## config.mk

```make
export PLATFORM = ihp-sg13g2
export DESIGN_NAME = b_ram
export DESIGN_NICKNAME = d
export VERILOG_FILES = /design/src/rtl/b_ram.sv
export SDC_FILE = /design/constraint.sdc
export NUM_CORES = 1
export LEC_CHECK = 0
export BUFFER_PORTS_ARGS = -buffer_cell sg13g2_buf_2
export CAP_MARGIN = 20
export CORE_ASPECT_RATIO = 1.25
export CORE_MARGIN = 20
export CORE_UTILIZATION = 65
export CTS_CLUSTER_DIAMETER = 40
export CTS_CLUSTER_SIZE = 8
export DETAILED_ROUTE_END_ITERATION = 8
export GPL_TIMING_DRIVEN = 0
export HOLD_SLACK_MARGIN = 0.05
export PLACE_DENSITY = 0.94
export SLEW_MARGIN = 20
export SYNTH_ARGS = -nofsm -noshare
export SYNTH_HDL_FRONTEND = slang
export SYNTH_SLANG_ARGS = --single-unit
```

## constraint.sdc

```tcl
create_clock -name clka -period 3.1 [get_ports clka]
set_input_delay 0.62 -clock clka [delete_from_list [all_inputs] [get_ports clka]]
set_output_delay 0.62 -clock clka [all_outputs]
set_load 0.01 [all_outputs]
```

## src/rtl/b_ram.sv

```systemverilog
// rtl/b_ram.sv - simple dual-port RAM, port A write, port B registered read (read-first)
// Optional second output stage: define B_RAM_OUT_REG_EN (read latency 2).
module b_ram #(
  parameter int ADDR_W = 4,
  parameter int DATA_W = 16,
  parameter int DEPTH  = 2**ADDR_W
) (
  input  logic              clka,
  input  logic              rst_n,
  input  logic              clkb,
  input  logic [ADDR_W-1:0] addra,
  input  logic [DATA_W-1:0] dina,
  input  logic              wea,
  input  logic [ADDR_W-1:0] addrb,
  output logic [DATA_W-1:0] doutb
);

  localparam logic [ADDR_W:0] LIMIT = (ADDR_W+1)'(DEPTH);

  // clkb exists only for port compatibility; everything runs on clka
  logic w_unused_clkb;
  assign w_unused_clkb = clkb;

  logic [DATA_W-1:0] r_mem [DEPTH] = '{default: '0};
  logic              w_wr_hit;
  logic              w_rd_hit;
  logic [DATA_W-1:0] w_rd_data;
  logic [DATA_W-1:0] r_dout1;

  assign w_wr_hit  = wea && ({1'b0, addra} < LIMIT);
  assign w_rd_hit  = {1'b0, addrb} < LIMIT;
  assign w_rd_data = w_rd_hit ? r_mem[addrb] : '0;

  // Memory has no reset so writes proceed while rst_n is low
  always_ff @(posedge clka) begin
    if (w_wr_hit) begin
      r_mem[addra] <= dina;
    end
  end

  always_ff @(posedge clka or negedge rst_n) begin
    if (!rst_n) begin
      r_dout1 <= '0;
    end else begin
      r_dout1 <= w_rd_data;
    end
  end

`ifdef B_RAM_OUT_REG_EN
  logic [DATA_W-1:0] r_dout2;

  always_ff @(posedge clka or negedge rst_n) begin
    if (!rst_n) begin
      r_dout2 <= '0;
    end else begin
      r_dout2 <= r_dout1;
    end
  end

  assign doutb = r_dout2;
`else
  assign doutb = r_dout1;
`endif

endmodule

```

==> flow_summary.yaml, run 1 <==
status:
  outcome: "completed"
sta:
  fmax_mhz: 472
  final.setup.tns_ps: 0
  relSlewSlack_pct: 79.8
  setup_viol: 0
  final-max-slew-violation-count: 0
  final.setup_skew_ps: 9.78
  drv_fanout: 0
  timing.final.crit_share_pct: 68.4
  rsz0062_at_grt: "no"
  fin_crit_ps: 2120
  whs_ps: 315
  tightest_slew_ps: 506
  hold_viol: 0
critical_path:
  r2r_end: "doutb[4]"
  r2r-start: "r_mem[14][4]"
  path_max_fanout: 8
  ff2ff_setup_slack_ps: 2260
  crit_path_start_kind: "primary input"
  required_ps: 3280
  ff2ff_path_depth: 3
  crit_path_end_kind: "register"
  crit_arrival_ps: 2300
  critPathKind: "in -> reg"
synthesis:
  yosysSeqAreaShare_pct: 58.1
  synth_simple_gate_area_share_pct: 1.66
  synth_flop_cell: "dfrbpq_1"
  synth_top_area_share_pct: 58.1
  synth_comb_area_leader: "multiplexers"
  ys_seq_elements: 272
  synth_compound_area_share_pct: 1.51
  synth.mux.area_fraction_pct: 31.2
  synth_area_leaders: "dfrbpq_1 (58%), mux2_1 (17%), mux4_1 (11%), buf_8 (4.5%), mux2_2 (3.6%)"
  syn_area_per_cell_sq_um: 30.3
  synth_area_sq_um: 22900
  synth_most_common_cell: "dfrbpq_1"
  synth_common_cells: "dfrbpq_1 (272), mux2_1 (215), mux4_1 (64), buf_8 (44), mux2_2 (41)"
  syn_inst: 756
  synth_top_area_cell: "dfrbpq_1"
  synth_xor_area_share_pct: 0
  ys_types: 23
  yosys_warnings: 1
flow_run:
  maxCapViolCount: 0
route:
  drc_errors: 0
  drtPass1Iterations: 5
  wl_metal2_um: 25300
  wl_per_cell_um: 38.6
  viasPerCell: 6.47
  drt-initial-drc-count: 453
  wl_metal4_um: 1970
  metal3_length_um: 17100
  final_antenna_net_count: 0
  num_vias: 7447
  routed_wl_um: 44400
power:
  leakagePower_uw: 0.687
  power.density_nw_per_um2: 380
  peakVddDrop_v: 0.00720
  finalPower_uw: 10500
finish:
  area_growth_pct: 20.4
  final_nets: 1162
  utilization_pct: 80.7
  diodes: 0
  stdcell_area_sq_um: 27600
  drive_gt1_share_pct: 16.6
  nFillCells: 1024
clocking:
  cts_tree: "done"
  cts_hold_buf: 0
  root_buffer: "buf_8"
  postCtsSetupBuffers: 0
  clockBufferDepth: 3
  path_clk_slew_ps: 20
  cts_resized: 0
  insertion_delay_ps: 310
  cts_sinks: 272
  htreeDepth: 3
  cts_buffers: 48
global_route:
  grt_usage_pct: 11.5
  grt_pass1_vias: 7816
  grt_max_degree: 9
  grt_pass1_wl_um: 65300
  antenna_found_initial: 0
  grt.overflow.total: 0
placed_design:
  io_buffers: 21
  place_area_sq_um: 25300
  dp_hpwl_um: 31300
  globalplace.congestion: 0.483
floorplan:
  die_h_um: 250
  tapCellCount: 0
  core_sq_um: 34200
  io_pins: 44
  dieArea_sq_um: 52000
  die_w_um: 208
  rows: 54
  start_util_pct: 67.0
min_path:
  hold_path_depth: 1
  hold_path.class: "reg -> reg"
  min-delay-start: "r_mem[11][8]"
  whs_endpoint: "r_mem[11][8]"
-- sequential cells by signal, indices dropped and copies added, names as in the netlist --
signal,count
r_mem,256
doutb,16
-- metrics by stage --
stage | instances | worst slack [ps]
floorplan | 1011 | 1660
detailed placement | 1084 | 678
CTS | 1151 | 979
global route | 1151 | 931
global placement | 1032 | 1220
finish | 1151 | 980
-- layer usage --
layer	part of all wire (%)	GRT usage, %
Metal3	39	15.8
Metal5	0.072	0
Metal4	4.4	0.638
Metal2	57	31.3
-- cell type report --
class	instances	area, sq um	area share, %
clock buffers	53	2160	7.84
clock inverters	14	94.3	0.342
repair buffers	73	568	2.06
flip-flops and latches	272	13300	48.3
plain buffers	88	1710	6.18
tie cells	256	1860	6.73
multi-input cells	395	7890	28.6
-- worst max-delay path by stage --
stage	cells after the start	slack [ps]	end	start
CTS	7	980	doutb[4]	addrb[2]
finish	7	980	doutb[4]	addrb[2]
global route	7	930	doutb[4]	addrb[2]
global placement	5	1220	doutb[6]	addrb[1]
detailed placement	7	680	doutb[1]	addrb[0]
floorplan	6	1660	r_mem[10][10]	addra[0]
-- placed cells by master (no fill, tap or decap), types with 7 or more instances in the layout --
master      n
buf_16     49
inv_2       7
buf_2      22
buf_1      77
buf_4      11
buf_8      55
tiehi     256
dfrbpq_1  272
a22oi_1    32
mux2_2     41
mux4_1     64
mux2_1    215
nand2_1    17
nor2_1      9
-- critical path, stage by stage --
cell,delay (ps)
buf_4,90
buf_1,290
buf_4,220
buf_1,410
mux4_1,360
a22oi_1,190
nand2_1,110
-- report_power, final --
group | switching, uW | internal (uW) | total (uW)
logic | 383 | 675 | 1060
clock network | 1110 | 2240 | 3350
registers | 291 | 5790 | 6080
-- cell families (layout without fill, tap and decap cells) --
logic type             after synthesis  after routing
AOI/OAI and AO/OA                   32             32
buffers and inverters               88            228
DFF                                272            272
muxes                              320            320
other                                1            256
and+or+nand+nor                     43             43
Note: power is estimated with default switching activity, not from simulation.
==> inputs of run 2 (changes only) <==
--- a/config.mk
+++ b/config.mk
@@ -5,17 +5,18 @@
 export SDC_FILE = /design/constraint.sdc
 export NUM_CORES = 1
 export LEC_CHECK = 0
+export ABC_AREA = 1
 export BUFFER_PORTS_ARGS = -buffer_cell sg13g2_buf_2
 export CAP_MARGIN = 20
 export CORE_ASPECT_RATIO = 1.25
 export CORE_MARGIN = 20
-export CORE_UTILIZATION = 65
+export CORE_UTILIZATION = 61
 export CTS_CLUSTER_DIAMETER = 40
 export CTS_CLUSTER_SIZE = 8
 export DETAILED_ROUTE_END_ITERATION = 8
 export GPL_TIMING_DRIVEN = 0
 export HOLD_SLACK_MARGIN = 0.05
-export PLACE_DENSITY = 0.94
+export PLACE_DENSITY = 0.89
 export SLEW_MARGIN = 20
 export SYNTH_ARGS = -nofsm -noshare
 export SYNTH_HDL_FRONTEND = slang
==> constraint.sdc (replaced) <==
create_clock -name clka -period 2 [get_ports clka]
set_input_delay 0.4 -clock clka [delete_from_list [all_inputs] [get_ports clka]]
set_output_delay 0.4 -clock clka [all_outputs]
set_load 0.01 [all_outputs]
==> run 2 against run 1 <==
Compared with the run above: flip-flop and latch count stayed put; area after synthesis increased by 5.5%; first-iteration DRC count increased to 3.6 times the previous value; critical path type unchanged; largest cell class unchanged; largest power group unchanged.
==> flow_summary.yaml, run 2 <==
finish:
  area_growth_pct: 23.9
  final_common_cell: "nand2_1"
  utilization_pct: 77.0
  largest_reg_flops: 256
  top_register: "r_mem"
  stdcell_area_sq_um: 30000
  finalNonFillerCells: 2039
  final_cell_mix: "nand2_1 (416), dfrbpq_1 (272), tiehi (256), o21ai_1 (239), nand3_1 (171)"
  final_nets: 2037
  drive_gt1_share_pct: 12.9
  diodes: 0
global_route:
  grt_max_degree: 9
  grt.overflow.total: 0
  grt_pass1_vias: 12372
  antenna_found_initial: 0
  grt_usage_pct: 16.2
  grt_pass1_wl_um: 101000
synthesis:
  ys_types: 21
  synth_area_sq_um: 24200
  synth_flop_cell: "dfrbpq_1"
  synth_top_area_share_pct: 55.1
  ys_seq_elements: 272
  syn_area_per_cell_sq_um: 15.6
  yosysSeqAreaShare_pct: 55.1
  synth_top_area_cell: "dfrbpq_1"
  synth_area_leaders: "dfrbpq_1 (55%), nand2_1 (12%), o21ai_1 (9.0%), nand3_1 (6.4%), nand2b_1 (3.0%)"
  syn_inst: 1548
  synth_most_common_cell: "nand2_1"
  synth_common_cells: "nand2_1 (416), dfrbpq_1 (272), o21ai_1 (239), nand3_1 (171), inv_1 (96)"
  yosys_warnings: 1
critical_path:
  crit_arrival_ps: 2020
  required_ps: 2160
  critPathKind: "in -> reg"
  ff2ff_path_depth: 6
  crit_path_start_kind: "primary input"
  crit_path_end_kind: "register"
  path_max_fanout: 8
sta:
  setup_viol: 0
  drv_fanout: 0
  fin_crit_ps: 1850
  hold_viol: 0
  fmax_mhz: 540
  fin_ws_ps: 148
  timing.final.crit_share_pct: 92.6
  tightest_slew_ps: 467
  rsz0062_at_grt: "no"
  final-max-slew-violation-count: 0
  final.setup_skew_ps: 10.2
  relSlewSlack_pct: 81.4
floorplan:
  io_pins: 44
  rows: 58
  start_util_pct: 62.1
  die_w_um: 218
  tapCellCount: 0
  die_h_um: 263
  dieArea_sq_um: 57300
  core_sq_um: 38900
clocking:
  postCtsSetupBuffers: 0
  root_buffer: "buf_8"
  clockBufferDepth: 3
  cts_resized: 0
  cts_sinks: 272
  cts_hold_buf: 0
  cts_buffers: 51
  cts_tree: "done"
  htreeDepth: 3
  insertion_delay_ps: 320
  path_clk_slew_ps: 30
route:
  viasPerCell: 6.60
  drt-initial-drc-count: 1631
  wl_per_cell_um: 34.7
  num_vias: 13457
  drc_errors: 0
  routed_wl_um: 70700
  drtPass1Iterations: 5
  final_antenna_net_count: 0
min_path:
  hold_path.class: "in -> reg"
  hold_path_depth: 3
placed_design:
  place_area_sq_um: 27200
  io_buffers: 38
  dp_hpwl_um: 52200
  globalplace.congestion: 0.519
  pre_cts_ws_ps: -44.2
  dp_cells: 1956
power:
  power.density_nw_per_um2: 572
  leakagePower_uw: 0.804
  peakVddDrop_v: 0.0115
  finalPower_uw: 17100
status:
  outcome: "completed"
flow_run:
  maxCapViolCount: 0
==> run 2: changes by cell type after synthesis, sizes merged, moves of 4 or more <==
cell / change
a21oi: +49
a22oi: -32
buf: +33
inv: +101
mux2: -256
mux4: -64
nand2: +439
nand2b: +76
nand3: +170
nor2: +44
nor3: -4
o21ai: +239
==> run 2: cell families after synthesis <==
kind of cell	after synthesis	share of synthesized area [%]
compound gates	288	10.8
buf+inv	222	8.44
flops	272	55.1
other cells	1	0.0300
simple gates	765	25.6
==> run 2: path summary, 6_finish.rpt <==
| check | start | to | slack, ps |
|---|---|---|---|
| hold / removal | dina[10] | r_mem[5][10] | 280 |
| max in group asynchronous | rst_n | doutb[13] | 1000 |
| setup / recovery | addrb[2] | doutb[9] | 150 |
| min in group asynchronous | rst_n | doutb[7] | 300 |
| hold reg to reg | r_mem[2][8] | r_mem[2][8] | 290 |
| setup reg to reg | r_mem[6][9] | doutb[9] | 950 |
==> run 2: stage by stage <==
| step | hold slack [ps] | TNS (ps) |
|---|---|---|
| 6_report | 275 | 0 |
| 5_1_grt | 248 | 0 |
| 4_1_cts | 249 | 0 |
| 3_5_place_dp | 279 | -147 |
| 3_3_place_gp | 275 | 0 |
| 2_1_floorplan | 265 | 0 |
==> run 2: power by group <==
part / switching (uW) / internal (uW)
clock: 1920 / 4200
sequential: 395 / 8780
combinational: 1150 / 687
total: 3470 / 13700
==> run 2: final cells by class <==
class                      count  area, sq um
inverter                     101          573
clock buffer                  65         2620
sequential                   272        13300
fill                        1504         8970
buffer                       121         1470
multi-input combinational   1053         8810
tie                          256         1860
timing repair buffer         153         1180
clock inverter                18          129
==> run 2: worst max-delay path: stages <==
cell     delay, ps
buf_4           80
buf_8           80
buf_1          170
buf_8          130
buf_1          260
buf_8          160
buf_1          180
a21oi_1         80
nand2_1         50
nand3_1        110
nand3_1        160
nand2_1        170
==> run 2: per-layer routing <==
metal / vias to the layer above / wire [um] / track usage (%)
Metal2: 6137 / 30400 / 40.9
Metal3: 1353 / 25800 / 20.7
Metal5: - / 367 / 0.0724
Metal4: 54 / 14100 / 6.44
Metal1: 5913 / - / -
==> inputs of run 3 (changes only) <==
--- a/config.mk
+++ b/config.mk
@@ -10,13 +10,13 @@
 export CAP_MARGIN = 20
 export CORE_ASPECT_RATIO = 1.25
 export CORE_MARGIN = 20
-export CORE_UTILIZATION = 61
+export CORE_UTILIZATION = 65
 export CTS_CLUSTER_DIAMETER = 40
 export CTS_CLUSTER_SIZE = 8
 export DETAILED_ROUTE_END_ITERATION = 8
 export GPL_TIMING_DRIVEN = 0
 export HOLD_SLACK_MARGIN = 0.05
-export PLACE_DENSITY = 0.89
+export PLACE_DENSITY = 0.94
 export SLEW_MARGIN = 20
 export SYNTH_ARGS = -nofsm -noshare
 export SYNTH_HDL_FRONTEND = slang
==> constraint.sdc (replaced) <==
create_clock -name clka -period 2.2 [get_ports clka]
set_input_delay 0.44 -clock clka [delete_from_list [all_inputs] [get_ports clka]]
set_output_delay 0.44 -clock clka [all_outputs]
set_load 0.01 [all_outputs]
==> run 3 against run 2 <==
Compared with the run above: design area fell by 0.43%; clock skew rose by 8.6 ps; utilization rose by 4.8 points; count of clock-buffer cells in the layout fell by 3; sequential power fell by 8.5%; via count rose by 5.4%.
==> flow_summary.yaml, run 3 (synthesized netlist as in run 2, its figures left out) <==
clocking:
  clockBufferDepth: 3
  cts_hold_buf: 0
  cts_resized: 0
  htreeDepth: 3
  cts_sinks: 272
  root_buffer: "buf_8"
  cts_tree: "done"
  postCtsSetupBuffers: 0
  insertion_delay_ps: 330
  path_clk_slew_ps: 30
  cts_buffers: 50
global_route:
  grt_usage_pct: 18.9
  globalRoutemetal4Util_pct: 11.9
  antenna_found_initial: 0
  busiest_layer: "Metal2"
  grt_util_metal3_pct: 23.5
  grt_max_degree: 9
  grt_pass1_vias: 13326
  grt_util_metal2_pct: 43.3
  grt_pass1_wl_um: 111000
  grt.overflow.total: 0
placed_design:
  io_buffers: 38
  pre_cts_ws_ps: 64.6
  globalplace.congestion: 0.552
  dp_hpwl_um: 52600
flow_run:
  maxCapViolCount: 0
finish:
  diodes: 0
  final_cell_mix: "nand2_1 (416), dfrbpq_1 (272), tiehi (256), o21ai_1 (239), nand3_1 (171)"
  nFillCells: 1181
  area_growth_pct: 23.4
  largest_reg_flops: 256
  drive_gt1_share_pct: 12.6
  final_nets: 2036
  top_register: "r_mem"
  final_common_cell: "nand2_1"
sta:
  final.setup_skew_ps: 18.7
  setup_viol: 0
  fin_ws_ps: 154
  rsz0062_at_grt: "no"
  hold_viol: 0
  timing.final.crit_share_pct: 93.0
  tightest_slew_ps: 456
  fin_crit_ps: 2050
  relSlewSlack_pct: 81.8
  fmax_mhz: 489
  drv_fanout: 0
  final-max-slew-violation-count: 0
  final.setup.tns_ps: 0
min_path:
  hold_path.class: "reg -> reg"
floorplan:
  start_util_pct: 66.3
  rows: 56
  dieArea_sq_um: 54300
  die_h_um: 256
  die_w_um: 213
  core_sq_um: 36500
  tapCellCount: 0
  io_pins: 44
critical_path:
  crit_path_end_kind: "register"
  crit_path_max_incr_delay_ps: 240
  critPathKind: "in -> reg"
  crit_arrival_ps: 2210
  cpMaxStageDelayCell: "nand3_1"
  required_ps: 2370
  crit_chain: "buf_4, buf_8, buf_1, buf_8, buf_1, buf_4, buf_1, nand3_1, nand3_1, nand3_1, nand2_1"
  ff2ff_setup_slack_ps: 1100
  crit_path_start_kind: "primary input"
  path_max_fanout: 8
route:
  routed_wl_um: 78200
  drtPass1Iterations: 6
  viasPerCell: 6.97
  num_vias: 14186
  drt-initial-drc-count: 1802
  metal3_length_um: 27400
  wl_metal4_um: 18700
  wl_metal2_um: 30600
  drc_errors: 0
  wl_per_cell_um: 38.5
  final_antenna_net_count: 0
power:
  p_comb_share_pct: 11.5
  power.density_nw_per_um2: 523
  p_switching_uw: 3330
  p_int_uw: 12300
  peakVddDrop_v: 0.0131
  clkPwrFrac_pct: 34.6
  leakagePower_uw: 0.683
  p_sw_share_pct: 21.3
  seqPwrFrac_pct: 53.9
status:
  outcome: "completed"
## run 3: changes by cell type in the layout (fill, tap and decap cells not counted)
cell    change
buf_8       -1
inv_2       -5
buf_16      -2
inv_1       +2
inv_4       +1
## run 3: final timing paths
kind                              from  cells past startpoint          end
setup / recovery              addrb[2]                     11     doutb[8]
hold / removal             r_mem[0][7]                      2  r_mem[0][7]
setup reg to reg           r_mem[6][8]                      6     doutb[8]
hold reg to reg            r_mem[0][7]                      2  r_mem[0][7]
max in group asynchronous        rst_n                      3    doutb[13]
min in group asynchronous        rst_n                      1     doutb[7]
## run 3: layout make-up
| cell class | count | area, sq um | area share (%) |
|---|---|---|---|
| clock inverter | 16 | 114 | 0.383 |
| clock buffer | 62 | 2510 | 8.40 |
| multi-input combinational | 1053 | 8810 | 29.5 |
| buffer | 121 | 1470 | 4.92 |
| sequential | 272 | 13300 | 44.7 |
| timing repair buffer | 153 | 1180 | 3.95 |
| inverter | 101 | 573 | 1.92 |
| tie | 256 | 1860 | 6.23 |
## run 3: stage by stage
step	utilization [%]	cell area [sq um]	instances	hold WS (ps)	total power (uW)
final	81.8	29800	2034	286	15600
after global routing	81.8	29800	2034	290	15900
after CTS	81.8	29800	2034	287	15400
after detailed placement	74.6	27200	1956	279	9930
after global placement	72.3	26400	1841	274	9740
after floorplan	-	26000	1803	265	9300
## run 3: power by group through the flow
stage               Clock (uW)  Combinational (uW)  Sequential (uW)
finish                    5400                1790             8400
global route              5530                1890             8430
CTS                       5340                1690             8370
detailed placement           0                1550             8370
global placement             0                1410             8330
floorplan                    0                1040             8260
## run 3: worst max-delay path, delay by kind of cell
kind                   cells  cell delay, ps
buffers and inverters      7            1090
AND/OR/NAND/NOR            4             670
## run 3: metal layers
layer | part of all wire (%) | vias to the layer above
Metal2 | 39 | 6387
Metal5 | 1.9 | -
Metal4 | 24 | 209
Metal1 | - | 5903
Metal3 | 35 | 1687
